--- config.mk ---
export PLATFORM = ihp-sg13g2
export DESIGN_NAME = uart_tx_cfg
export DESIGN_NICKNAME = d
export VERILOG_FILES = /design/src/rtl/uart_tx_cfg.sv
export SDC_FILE = /design/constraint.sdc
export NUM_CORES = 1
export LEC_CHECK = 0
export BUFFER_PORTS_ARGS = -buffer_cell sg13g2_buf_2
export CAP_MARGIN = 20
export CORE_ASPECT_RATIO = 0.9
export CORE_MARGIN = 25
export CORE_UTILIZATION = 35
export CTS_CLUSTER_DIAMETER = 150
export DETAILED_ROUTE_END_ITERATION = 7
export PLACE_DENSITY_LB_ADDON = 0.25
export SETUP_SLACK_MARGIN = 0.3
export SLEW_MARGIN = 20
export SYNTH_ARGS = -nofsm -noshare
export SYNTH_HDL_FRONTEND = slang
export SYNTH_SLANG_ARGS = --single-unit
--- constraint.sdc ---
create_clock -name i_clk -period 1.28 [get_ports i_clk]
set_input_delay 0 -clock i_clk [delete_from_list [all_inputs] [get_ports i_clk]]
set_output_delay 0 -clock i_clk [all_outputs]
set_load 0.02 [all_outputs]
--- src/rtl/uart_tx_cfg.sv ---
// uart_tx_cfg: UART transmitter with elaboration-time frame format.
// i_valid/o_ready/i_data feed a TX FIFO; o_tx, o_busy, o_fifo_count out.
module uart_tx_cfg #(
  parameter int CLK_FREQ   = 25_000_000,
  parameter int BAUD_RATE  = 115_200,
  parameter int DATA_BITS  = 8,
  parameter int PARITY     = 0,
  parameter int STOP_BITS  = 1,
  parameter int FIFO_DEPTH = 4
) (
  input  logic                          i_clk,
  input  logic                          i_reset_n,
  input  logic                          i_valid,
  output logic                          o_ready,
  input  logic [DATA_BITS-1:0]          i_data,
  output logic                          o_tx,
  output logic                          o_busy,
  output logic [$clog2(FIFO_DEPTH):0]   o_fifo_count
);

  localparam int CLKS_PER_BIT =
    (BAUD_RATE > 0) ? CLK_FREQ / BAUD_RATE : 0;

  localparam int TW =
    (CLKS_PER_BIT < 2) ? 1 : $clog2(CLKS_PER_BIT);

  localparam int AW =
    (FIFO_DEPTH < 2) ? 1 : $clog2(FIFO_DEPTH);

  localparam int CW = $clog2(FIFO_DEPTH) + 1;

  localparam int BW =
    (DATA_BITS < 5) ? 3 : $clog2(DATA_BITS);

  localparam bit PARAM_OK =
    (DATA_BITS >= 5) && (DATA_BITS <= 9) &&
    (PARITY >= 0) && (PARITY <= 2) &&
    ((STOP_BITS == 1) || (STOP_BITS == 2)) &&
    (FIFO_DEPTH >= 2) &&
    ((FIFO_DEPTH & (FIFO_DEPTH - 1)) == 0) &&
    (BAUD_RATE > 0) &&
    (CLKS_PER_BIT >= 2);

  if (!PARAM_OK) begin : g_bad_param
    $error("uart_tx_cfg: illegal parameter set");
  end

  typedef enum logic [2:0] {
    S_IDLE,
    S_START,
    S_DATA,
    S_PAR,
    S_STOP
  } state_e;

  // FIFO storage and bookkeeping
  logic [DATA_BITS-1:0] mem_q [FIFO_DEPTH];
  logic [DATA_BITS-1:0] mem_d [FIFO_DEPTH];
  logic [AW-1:0]        wr_ptr_q, wr_ptr_d;
  logic [AW-1:0]        rd_ptr_q, rd_ptr_d;
  logic [CW-1:0]        count_q, count_d;

  // Serialiser
  state_e               state_q, state_d;
  logic [TW-1:0]        timer_q, timer_d;
  logic [BW-1:0]        bit_q, bit_d;
  logic [DATA_BITS-1:0] shift_q, shift_d;
  logic                 par_q, par_d;
  logic                 tx_q, tx_d;

  logic                 push;
  logic                 pop;
  logic                 tick;
  logic                 have_word;
  logic [DATA_BITS-1:0] head;

  assign o_ready      = count_q < CW'(FIFO_DEPTH);
  assign push         = i_valid && o_ready;
  assign have_word    = count_q != '0;
  assign head         = mem_q[rd_ptr_q];
  assign tick         = timer_q == TW'(CLKS_PER_BIT - 1);
  assign o_tx         = tx_q;
  assign o_fifo_count = count_q;
  assign o_busy       = have_word || (state_q != S_IDLE);

  always_comb begin
    mem_d    = mem_q;
    wr_ptr_d = wr_ptr_q;
    rd_ptr_d = rd_ptr_q;
    count_d  = count_q;
    if (push) begin
      mem_d[wr_ptr_q] = i_data;
      wr_ptr_d        = wr_ptr_q + AW'(1);
    end
    if (pop) begin
      rd_ptr_d = rd_ptr_q + AW'(1);
    end
    case ({push, pop})
      2'b10:   count_d = count_q + CW'(1);
      2'b01:   count_d = count_q - CW'(1);
      default: count_d = count_q;
    endcase
  end

  // Next-state logic. Every state change except IDLE->START
  // happens on a tick, where the timer wraps to zero anyway;
  // IDLE holds the timer at zero, so each state starts fresh.
  always_comb begin
    state_d = state_q;
    timer_d = tick ? '0 : timer_q + TW'(1);
    bit_d   = bit_q;
    shift_d = shift_q;
    par_d   = par_q;
    pop     = 1'b0;

    unique case (state_q)
      S_IDLE: begin
        timer_d = '0;
        if (have_word) begin
          pop     = 1'b1;
          shift_d = head;
          par_d   = (^head) ^ (PARITY == 2);
          state_d = S_START;
        end
      end
      S_START: begin
        if (tick) begin
          state_d = S_DATA;
          bit_d   = '0;
        end
      end
      S_DATA: begin
        if (tick) begin
          shift_d = shift_q >> 1;
          if (bit_q == BW'(DATA_BITS - 1)) begin
            bit_d   = '0;
            state_d = (PARITY != 0) ? S_PAR : S_STOP;
          end else begin
            bit_d = bit_q + BW'(1);
          end
        end
      end
      S_PAR: begin
        if (tick) begin
          state_d = S_STOP;
          bit_d   = '0;
        end
      end
      S_STOP: begin
        if (tick) begin
          if (bit_q == BW'(STOP_BITS - 1)) begin
            bit_d = '0;
            // Zero-gap chaining: load the next word straight
            // into a start bit when one is waiting.
            if (have_word) begin
              pop     = 1'b1;
              shift_d = head;
              par_d   = (^head) ^ (PARITY == 2);
              state_d = S_START;
            end else begin
              state_d = S_IDLE;
            end
          end else begin
            bit_d = bit_q + BW'(1);
          end
        end
      end
      default: begin
        state_d = S_IDLE;
        timer_d = '0;
      end
    endcase
  end

  // Line level follows the state being entered, so the
  // registered output lines up with the state register.
  always_comb begin
    tx_d = 1'b1;
    unique case (state_d)
      S_START: tx_d = 1'b0;
      S_DATA:  tx_d = shift_d[0];
      S_PAR:   tx_d = par_d;
      default: tx_d = 1'b1;
    endcase
  end

  always_ff @(posedge i_clk or negedge i_reset_n) begin
    if (!i_reset_n) begin
      mem_q    <= '{default: '0};
      wr_ptr_q <= '0;
      rd_ptr_q <= '0;
      count_q  <= '0;
      state_q  <= S_IDLE;
      timer_q  <= '0;
      bit_q    <= '0;
      shift_q  <= '0;
      par_q    <= 1'b0;
      tx_q     <= 1'b1;
    end else begin
      mem_q    <= mem_d;
      wr_ptr_q <= wr_ptr_d;
      rd_ptr_q <= rd_ptr_d;
      count_q  <= count_d;
      state_q  <= state_d;
      timer_q  <= timer_d;
      bit_q    <= bit_d;
      shift_q  <= shift_d;
      par_q    <= par_d;
      tx_q     <= tx_d;
    end
  end

endmodule

* Word-level counts from Yosys, hierarchy flattened *
Index checks and enable logic that the tools add are counted.

word-level totals
  input port bits = 11
  register bits after elaboration = 63
  output and inout port bits = 6
  word-level logic and storage cells = 94

operators by class
  mux-type cells = 38
  add/subtract/negate cells = 6
  $lt $le $gt $ge = 4
  reductions and logical operators = 15
  bitwise gates (word level) = 2
  equality and inequality tests = 15

operators with widths
  operator                                                         count
  8-bit two-way mux                                                9
  3-bit two-way mux                                                12
  32-bit bitwise mux                                               1
  8-bit case mux with 3 select lines                               1
  8-bit binary-select mux with 2-bit select                        1
  8-bit demux with 2-bit select                                    1
  3-bit case mux with 5 select lines                               1
  3-bit by 2-bit == test with 1-bit output, second input constant  4
  3-bit nonzero test                                               4
  3-bit case mux with 3 select lines                               1
  8-bit by 1-bit adder with 8-bit output, second input constant    1
  8-bit == test, second input constant                             1
  4-bit AND reduction                                              2
  8-bit XOR reduction                                              1
  1-bit two-way mux                                                7
  3-bit by 1-bit adder with 3-bit output, second input constant    2
  3-bit by 1-bit == test with 1-bit output, second input constant  2
  3-bit == test, second input constant                             2
  3-bit greater-or-equal comparator, second input constant         2
  3-bit zero test                                                  2
  2-bit inequality test, second input constant                     3
  2-bit inverter with 3-bit output                                 2
  3-bit case mux with 2 select lines                               1
  2-bit by 1-bit adder with 2-bit output, second input constant    2
  other kinds (13)                                                 15

* Depth between registers and ports, before layout *
Gate-level depths: netlist of run 1.

  depth after elaboration = 10
  depth in mapped cells = 8
  gate-level depth less buffers = 6

* Worst setup path after synthesis of run 1 *
Ideal clock, no wire load.

  kind = reg2reg
  start = register timer_q[3]
  end = register tx_q, in the netlist o_tx
  required time = 1.153 ns
  clock period less this slack = 1.210 ns
  slack = 0.070 ns
  arrival time = 1.083 ns
  setup time = 0.127 ns
  stages on the path, launching flop included = 7
  buffers on the path = 0
  cell sequence = dfrbpq_1 -> and2_2 -> nand4_1 -> or4_1 -> a21oi_2 -> o21ai_1 -> o21ai_1

on the way
  elaborated cells between the ends (all ways) = 15
  classes of those cells = eq/ne (4); mux (11)

RTL lines
  item                                    RTL line  source
  from (decl)                             65        logic [TW-1:0] timer_q, timer_d;
  from (signal assigned)                  205       timer_q <= timer_d;
  8-bit == test (*)                       81        assign tick = timer_q == TW'(CLKS_PER_BIT - 1);
  8-bit two-way mux (on tied branches)    150, 133
  8-bit case mux with 3 select lines (*)  116       unique case (state_q)
  via shift_d[0]                          67        logic [DATA_BITS-1:0] shift_q, shift_d;
  1-bit case mux with 3 select lines (*)  179       unique case (state_d)
  to (signal assigned)                    209       tx_q <= tx_d;
  to (decl)                               69        logic tx_q, tx_d;

The timed path passes the listed nets; every way through them passes the cells marked *. The select of a mux whose other input is x is not followed.
A chain may end at the register's enable or synchronous reset.

* Worst setup path in the final report of run 1 *
  start = register timer_q[6]
  end = register tx_q, in the netlist o_tx

The elaborated chain is that of the path after synthesis.

==> flow_summary_export.csv, run 1 <==
group,metric,value,unit
setup_path,cp_max_fo,4,
pwr,combPwrFrac,2.3,%
min_path,min_to,"mem_q[6]",
clocking,htree_levels,4,
pwr,p_int,0.00374,W
sta,hold_viol,0,
finish,finalCoreUtilization,45.8,%
synthesis,yosys_most_used_dff,"dfrbpq_1",
setup_path,cp.arrival,1.42,ns
finish,area_growth,26.7,%
synthesis,yosysSeqAreaShare,54.9,%
status,violations,"max-fanout violations",
setup_path,cp-end-kind,"flop",
floorplan,fp.dieW,184,microns
placement,postPlaceCellArea,6010,sq um
grt,grt_pass1_wl,15800,microns
sta,period_share,94.2,%
floorplan,rows,31,
detailed_routing,via_count,2378,
setup_path,r2r-end,"o_tx",
placement,pre_cts_slack,-0.00439,ns
placement,gp_congestion,0.465,
floorplan,die_y,170,microns
clocking,cts_max_path_buffers,2,
floorplan,io_pins,17,
pwr,power_density,614,nW/um^2
finish,finish.instance_area,7130,sq um
detailed_routing,wl_per_cell,25.3,microns
pwr,ir_drop,4.65,mV
setup_path,reg2reg_from,"timer_q[6]",
synthesis,yosysMostFrequentCell,"dfrbpq_1",
synthesis,synth_top_area_share,54.9,%
setup_path,r2r_slack,0.07,ns
sta,setup_ws,0.0737,ns
sta,grt_setup_unrepaired,"true",
floorplan,coreArea,15600,sq um
min_path,hold_start,"i_data[6]",
detailed_routing,drtAntennaViolNets,0,
sta,final.min_clock_period,1.21,ns
min_path,hold_path_class,"input port to flop",
synthesis,ys_seq_elements,63,
synthesis,synthCells,272,
detailed_routing,viasPerCell,6.21,
synthesis,synth_area,5630,sq um
setup_path,path_cells,"nor2b_2, buf_1, nand4_1, buf_4, o21ai_1, buf_2, buf_1, a22oi_1, o21ai_1, o21ai_1",
synthesis,synth-warning-count,1,
floorplan,tap_cells,0,
sta,final_max_slew_viol_count,0,
sta,tns,0,ns
detailed_routing,initialDrtViolationCount,138,
grt,grt_antenna_before_repair,0,
setup_path,start_kind,"flop",
synthesis,yosys-top-cells-area,"dfrbpq_1 55%, mux2_1 11%, mux4_1 5.4%",
job,cap_violations,0,
clocking,cts_made_buffers,17,
synthesis,synthDistinctLibCells,33,
sta,max_slew_margin,90.8,%
finish,drive_gt1_share,24.8,%
pwr,switchingPower,0.000638,W
clocking,cts_sinks,63,
grt,grt-ovfl-total,0,
clocking,worstSkewPairLatency,0.33,ns
sta,skew,0.0121,ns
synthesis,syn_nets,283,
grt,grt_pass1_vias,2565,
grt,grt_usage,4.44,%
synthesis,synth_commonest_cells,"63 x dfrbpq_1, 33 x mux2_1, 21 x o21ai_1, 18 x nor2_1, 17 x inv_1",
setup_path,critPathKind,"flop to flop",
floorplan,die_area,31300,sq um
pwr,p_sw_share,14.6,%
sta,drv_fanout,1,
setup_path,crit_required,1.49,ns
setup_path,r2r_cells,10,
pwr,power_frac_seq,60.4,%
min_path,holdPathStages,3,
synthesis,avgSynthCellArea,20.7,sq um
clocking,tritoncts,"built",
sta,setup_viol,0,
placement,port_buffers,16,
detailed_routing,first_pass_iters,4,
pwr,p_total,0.00438,W
clocking,cts.clk_slew.worst_paths,0.03,ns
pwr,pwr-share-clk,37.3,%
pwr,p_leak,574,nW
setup_path,crit_top_cell,"o21ai_1",
synthesis,synth_top_cell_by_area,"dfrbpq_1",
detailed_routing,drc,0,
clocking,root_buffer,"buf_4",
sta,tightest_slew,0.230,ns
sta,max_freq,829,MHz
finish,nets,382,
grt,grt_max_degree,17,
finish,diodes,0,
detailed_routing,wl,9710,microns
setup_path,cpPeakStageDelay,0.18,ns
status,status,"finished with violations",
floorplan,start_util,36.1,%
setup_path,cp_slowest_cell,"dfrbpq_2",
placement,dp_hpwl,6850,microns
[cell families after synthesis]
kind of cell	after synthesis	share of synthesized area, %
compound gates	46	8.06
xor+xnor	21	5.42
buf+inv	28	3.42
flops	63	54.9
mux	41	16.1
simple gates	73	12.2
[final cells by class]
class,instances,area [sq um]
multi-input combinational,181,2430
clock buffer,30,486
timing repair buffer,91,1010
sequential,63,3100
clock inverter,1,5.44
inverter,17,96.2
fill,916,8450
[placed cells by master, fill, tap and decap left out, drive strengths merged]
cell type	n
a21o	1
a21oi	13
a221oi	2
a22oi	9
and2	2
and3	2
and4	1
buf	111
dfrbpq	63
dlygate4sd3	10
inv	18
mux2	33
mux4	8
nand2	10
nand2b	3
nand3	10
nand3b	1
nand4	4
nor2	21
nor2b	5
nor3	9
nor4	2
o21ai	21
or2	1
or4	2
xnor2	14
xor2	7
[what timing repair did]
item                                    CTS  global route
setup buffers                            21             7
hold buffers                             10             0
endpoints found under the setup margin   43            43
pin swaps                                12            13
gates cloned                              0             0
endpoints found under the hold margin    38             0
gates resized for setup                  23            19
[state kept, by name, summed over array words and instances (netlist names)]
signal	count
bit_q	3
mem_q	32
o_fifo_count	3
o_tx	1
par_q	1
rd_ptr_q	2
shift_q	8
state_q	3
timer_q	8
wr_ptr_q	2
[stage by stage]
step,instances,hold WS (ns)
after floorplan,272,0.0970
after global placement,314,0.217
after detailed placement,314,0.219
after CTS,376,0.238
after global routing,383,0.227
final,383,0.252
[power groups by stage]
stage,sequential [W],clock (W),combinational (W)
6_report,0.00264,0.00163,0.0000993
2_1_floorplan,0.00268,0,0.0000118
5_1_grt,0.00264,0.00176,0.000112
3_3_place_gp,0.00267,0,0.0000812
4_1_cts,0.00264,0.00166,0.000101
3_5_place_dp,0.00267,0,0.0000816
[routing by layer]
layer	up-vias	global-route usage, %	routed length (microns)
Metal1	1236	-	-
Metal2	1112	11.3	5180
Metal3	30	6.97	4400
Metal4	0	0	117
Metal5	-	0	0
[critical path: cells and delay by family, from the launching register on]
kind | cells | cell delay [ns]
buffers and inverters | 4 | 0.40
AOI/OAI and AO/OA | 4 | 0.26
and+or+nand+nor | 2 | 0.23
DFF | 1 | 0.18
[worst max-delay path by stage]
stage,from,to
global placement,timer_q[3],o_fifo_count[1]
global route,timer_q[6],o_tx
finish,timer_q[6],o_tx
detailed placement,timer_q[3],o_fifo_count[1]
CTS,timer_q[3],par_q
floorplan,timer_q[6],o_tx
Power figures use the tool's default switching activity.
==> run 2, diff against run 1 <==
- CTS_CLUSTER_DIAMETER: 150 -> 200
- clock period: 1.28 -> 1.1 ns (I/O delays scaled with it)
==> flow_summary_export.csv, run 2 (synthesis gave the netlist of run 1 again) <==
group,metric,value,unit
clocking,worstSkewPairLatency,0.33,ns
finish,final_cell_mix,"60 x buf_1, 53 x dfrbpq_1, 33 x mux2_1, 31 x buf_8, 31 x buf_2",
setup_path,crit_required,1.29,ns
detailed_routing,first_pass_iters,4,
finish,area_growth,32.1,%
placement,dp_hpwl,6980,microns
grt,grt_antenna_before_repair,0,
grt,grt_max_degree,17,
floorplan,coreArea,15600,sq um
sta,max_freq,883,MHz
setup_path,start_kind,"flop",
clocking,cts.clk_slew.worst_paths,0.03,ns
sta,final_max_slew_viol_count,0,
detailed_routing,via_count,2376,
sta,setup_viol,8,
pwr,power_density,689,nW/um^2
finish,reg.largest.list,"mem_q x32, shift_q x8, timer_q x8",
sta,period_share,103,%
clocking,tritoncts,"built",
status,violations,"max-fanout violations, negative setup slack",
setup_path,cp_max_fo,4,
detailed_routing,initialDrtViolationCount,132,
finish,diodes,0,
clocking,root_buffer,"buf_4",
clocking,htree_levels,4,
clocking,cts_max_path_buffers,2,
pwr,p_leak,565,nW
clocking,cts_made_buffers,17,
finish,nets,399,
sta,setup_ws,-0.0331,ns
finish,final_common_cell,"buf_1",
setup_path,cp-end-kind,"flop",
grt,use_metal2,10.7,%
floorplan,die_y,170,microns
sta,max_slew_margin,90.9,%
floorplan,die_area,31300,sq um
pwr,ir_drop,9.76,mV
sta,final.min_clock_period,1.13,ns
job,cap_violations,0,
detailed_routing,drtAntennaViolNets,0,
placement,port_buffers,16,
placement,gp_congestion,0.469,
detailed_routing,drc,0,
grt,grtUsagemetal4,0,%
sta,hold_viol,0,
sta,skew,0.00414,ns
detailed_routing,wl_per_cell,24.5,microns
detailed_routing,viasPerCell,5.93,
sta,grt_setup_unrepaired,"true",
floorplan,fp.dieW,184,microns
sta,tightest_slew,0.227,ns
grt,grt_pass1_vias,2514,
grt,grt_usage,4.42,%
finish,largest_reg_flops,32,
clocking,cts_sinks,63,
sta,drv_fanout,1,
setup_path,cp.arrival,1.33,ns
status,status,"finished with violations",
floorplan,io_pins,17,
floorplan,tap_cells,0,
grt,grt_busiest_layer,"Metal2",
min_path,hold_path_class,"input port to flop",
finish,drive_gt1_share,28.2,%
grt,grt-ovfl-total,0,
finish,finalCoreUtilization,47.7,%
grt,grt_pass1_wl,15700,microns
floorplan,start_util,36.1,%
floorplan,rows,31,
placement,pre_cts_slack,-0.0650,ns
finish,top_register,"mem_q",
sta,holdWs,0.248,ns
grt,gr-usage-metal3,7.35,%
detailed_routing,wl,9830,microns
setup_path,critPathKind,"flop to flop",
[run 2: routing by layer]
| metal | part of all wire, % | wire [microns] |
|---|---|---|
| Metal5 | 0.020 | 2 |
| Metal2 | 53 | 5200 |
| Metal3 | 46 | 4520 |
| Metal4 | 1.1 | 113 |
[run 2: per-stage QoR]
stage | instances | setup TNS [ns] | total power (W) | area (sq um)
final | 401 | -0.0900 | 0.00512 | 7430
after detailed placement | 343 | -0.447 | 0.00320 | 6310
after floorplan | 272 | -0.0440 | 0.00313 | 5720
after CTS | 393 | -0.0713 | 0.00515 | 7170
after global routing | 401 | -1.79 | 0.00527 | 7430
after global placement | 343 | -0.205 | 0.00320 | 6310
[run 2: cell type report]
cell class                 instances  area [sq um]
clock inverter                     1          5.44
timing repair buffer             108          1280
inverter                          17           111
clock buffer                      31           494
fill                             882          8150
sequential                        63          3100
multi-input combinational        181          2440
[run 2: repair_timing]
action                                 CTS  global route
hold buffers                            10             0
endpoints found under the hold margin   35             0
setup endpoints to repair               64            65
gates resized for setup                 31            33
cloned                                   0             0
pin swaps                               13             7
setup buffers                            8             8
[run 2: power breakdown]
part	internal [W]	switching, W
Clock	0.00124	0.000674
Sequential	0.00307	0.00000606
Combinational	0.0000602	0.0000678
Total	0.00437	0.000748
[run 2: path summary, 6_finish.rpt]
check	from	endpoint	slack, ns	depth (start not counted)
worst max-delay path	timer_q[6]	o_tx	-0.03	7
worst min-delay path	i_data[5]	mem_q[5]	0.25	3
worst max register to register	timer_q[6]	o_tx	-0.03	7
worst min register to register	shift_q[7]	shift_q[7]	0.30	2
max in group asynchronous	i_reset_n	state_q[1]	0.43	4
min in group asynchronous	i_reset_n	o_fifo_count[0]	0.27	2
[run 2: critical path: stages (launching register included)]
cell and delay [ns]:
dfrbpq_2 0.18, nor2b_2 0.10, nand4_1 0.13, buf_2 0.12, or4_1 0.17, a21oi_2 0.11, o21ai_1 0.09, o21ai_1 0.10
==> run 3, diff against run 2 <==
- CELL_PAD_IN_SITES_DETAIL_PLACEMENT: default -> 0
- CELL_PAD_IN_SITES_GLOBAL_PLACEMENT: default -> 2
==> flow_summary_export.csv, run 3 (synthesis gave the netlist of run 1 again) <==
group,metric,value,unit
detailed_routing,initialDrtViolationCount,65,
placement,pre_cts_slack,-0.0461,ns
status,violations,"max-fanout violations, negative setup slack",
detailed_routing,via_count,2343,
finish,finish.instance_area,7550,sq um
min_path,hold_path_class,"input port to asynchronous set/reset pin",
job,cap_violations,0,
floorplan,rows,31,
floorplan,fp.dieW,184,microns
sta,final.min_clock_period,1.12,ns
detailed_routing,first_pass_iters,4,
pwr,p_int,0.00436,W
floorplan,tap_cells,0,
placement,dpl.cell_count,349,
floorplan,die_y,170,microns
sta,max_freq,891,MHz
clocking,cts_sinks,63,
grt,grt-ovfl-total,0,
finish,largest_reg_flops,32,
pwr,p_leak,560,nW
clocking,cts_made_buffers,17,
pwr,power_density,679,nW/um^2
clocking,cts_max_path_buffers,2,
grt,grt_pass1_wl,16300,microns
setup_path,cp_max_fo,5,
clocking,tritoncts,"built",
setup_path,r2r-end,"bit_q[1]",
setup_path,cp.arrival,1.32,ns
placement,dp_hpwl,7300,microns
detailed_routing,viasPerCell,5.83,
pwr,power_frac_seq,60.1,%
finish,diodes,0,
detailed_routing,wl,10100,microns
pwr,pwr-share-clk,37.3,%
floorplan,io_pins,17,
sta,setup_viol,5,
placement,gp_congestion,0.458,
detailed_routing,drtAntennaViolNets,0,
sta,hold_viol,0,
sta,max_slew_margin,91.1,%
detailed_routing,wl_per_cell,25.1,microns
placement,postPlaceCellArea,6420,sq um
floorplan,coreArea,15600,sq um
setup_path,reg2reg_from,"timer_q[6]",
pwr,switchingPower,0.000770,W
sta,drv_fanout,1,
setup_path,cp_slowest_cell,"and4_2",
pwr,combPwrFrac,2.6,%
detailed_routing,drc,0,
sta,setup_ws,-0.0222,ns
finish,nets,402,
clocking,cts.clk_slew.worst_paths,0.03,ns
sta,period_share,102,%
finish,reg.largest.list,"mem_q x32, shift_q x8, timer_q x8",
sta,skew,0.00390,ns
clocking,htree_levels,4,
finish,final_common_cell,"buf_1",
grt,grt_pass1_vias,2607,
setup_path,r2r_cells,8,
sta,tns,-0.0562,ns
grt,grt_usage,4.65,%
setup_path,cp-end-kind,"flop",
setup_path,path_cells,"nor2b_2, and4_2, buf_2, buf_2, nand4_1, o21ai_1, a22oi_1, o21ai_1",
setup_path,r2r_slack,-0.02,ns
pwr,ir_drop,24.8,mV
finish,fin_cells,402,
clocking,worstSkewPairLatency,0.33,ns
pwr,p_sw_share,15.0,%
setup_path,crit_cells,8,
finish,finalCoreUtilization,48.5,%
finish,drive_gt1_share,28.9,%
sta,tightest_slew,0.223,ns
clocking,root_buffer,"buf_4",
finish,top_register,"mem_q",
floorplan,start_util,36.1,%
finish,final_cell_mix,"58 x buf_1, 57 x dfrbpq_1, 34 x buf_8, 33 x mux2_1, 31 x buf_2",
sta,grt_setup_unrepaired,"true",
grt,grt_antenna_before_repair,0,
setup_path,crit_required,1.30,ns
finish,area_growth,34.2,%
placement,port_buffers,16,
grt,grt_max_degree,17,
setup_path,crit_buf_inv,2,
floorplan,die_area,31300,sq um
status,status,"finished with violations",
sta,final_max_slew_viol_count,0,
setup_path,cp_top_family,"simple AND/OR/NAND/NOR gates",
setup_path,start_kind,"flop",
setup_path,critPathKind,"flop to flop",
setup_path,cpPeakStageDelay,0.21,ns
==> run 3: how the worst max path moves through the flow <==
stage / end / startpoint
floorplan: o_tx / timer_q[6]
global placement: par_q / rd_ptr_q[0]
detailed placement: o_tx / timer_q[6]
CTS: o_tx / timer_q[6]
global route: o_tx / timer_q[7]
finish: bit_q[1] / timer_q[6]
==> run 3: area by class of cell <==
type / count / area [sq um]
fillers: 882 / 8030
flip-flops and latches: 63 / 3100
multi-input cells: 181 / 2450
repair buffers: 111 / 1410
clock buffers: 29 / 479
inverters: 17 / 107
clock inverters: 1 / 5.44
==> run 3: power groups by stage <==
stage               Sequential, W  Clock, W  Combinational (W)
floorplan                 0.00312         0          0.0000138
global placement          0.00311         0          0.0000955
detailed placement        0.00311         0          0.0000966
CTS                       0.00308   0.00196           0.000120
global route              0.00308   0.00207           0.000144
finish                    0.00308   0.00191           0.000132
==> run 3: metrics by stage <==
stage	hold slack [ns]	total power, W
2_1_floorplan	0.0970	0.00313
3_3_place_gp	0.215	0.00320
3_5_place_dp	0.217	0.00320
4_1_cts	0.0144	0.00516
5_1_grt	0.0118	0.00529
6_report	0.0115	0.00513
==> run 3: layer usage <==
layer / GRT usage (%) / vias to the layer above / routed length [microns]
Metal1: - / 1277 / -
Metal2: 11.0 / 1053 / 5310
Metal3: 7.94 / 13 / 4670
Metal4: 0 / 0 / 116
Metal5: 0 / - / 0
==> run 3: worst register-to-register path, stage delays in order (launching register included) <==
cell and delay [ns]:
dfrbpq_2 0.18, nor2b_2 0.10, and4_2 0.21, buf_2 0.09
buf_2 0.10, nand4_1 0.12, o21ai_1 0.06, a22oi_1 0.08
o21ai_1 0.05
==> run 3: repair_timing <==
action / 4_1_cts / 5_1_grt
hold endpoints to repair: 34 / 0
setup buffers: 12 / 2
gates resized for setup: 28 / 32
endpoints found under the setup margin: 64 / 67
pin swaps: 24 / 12
hold buffers: 9 / 0
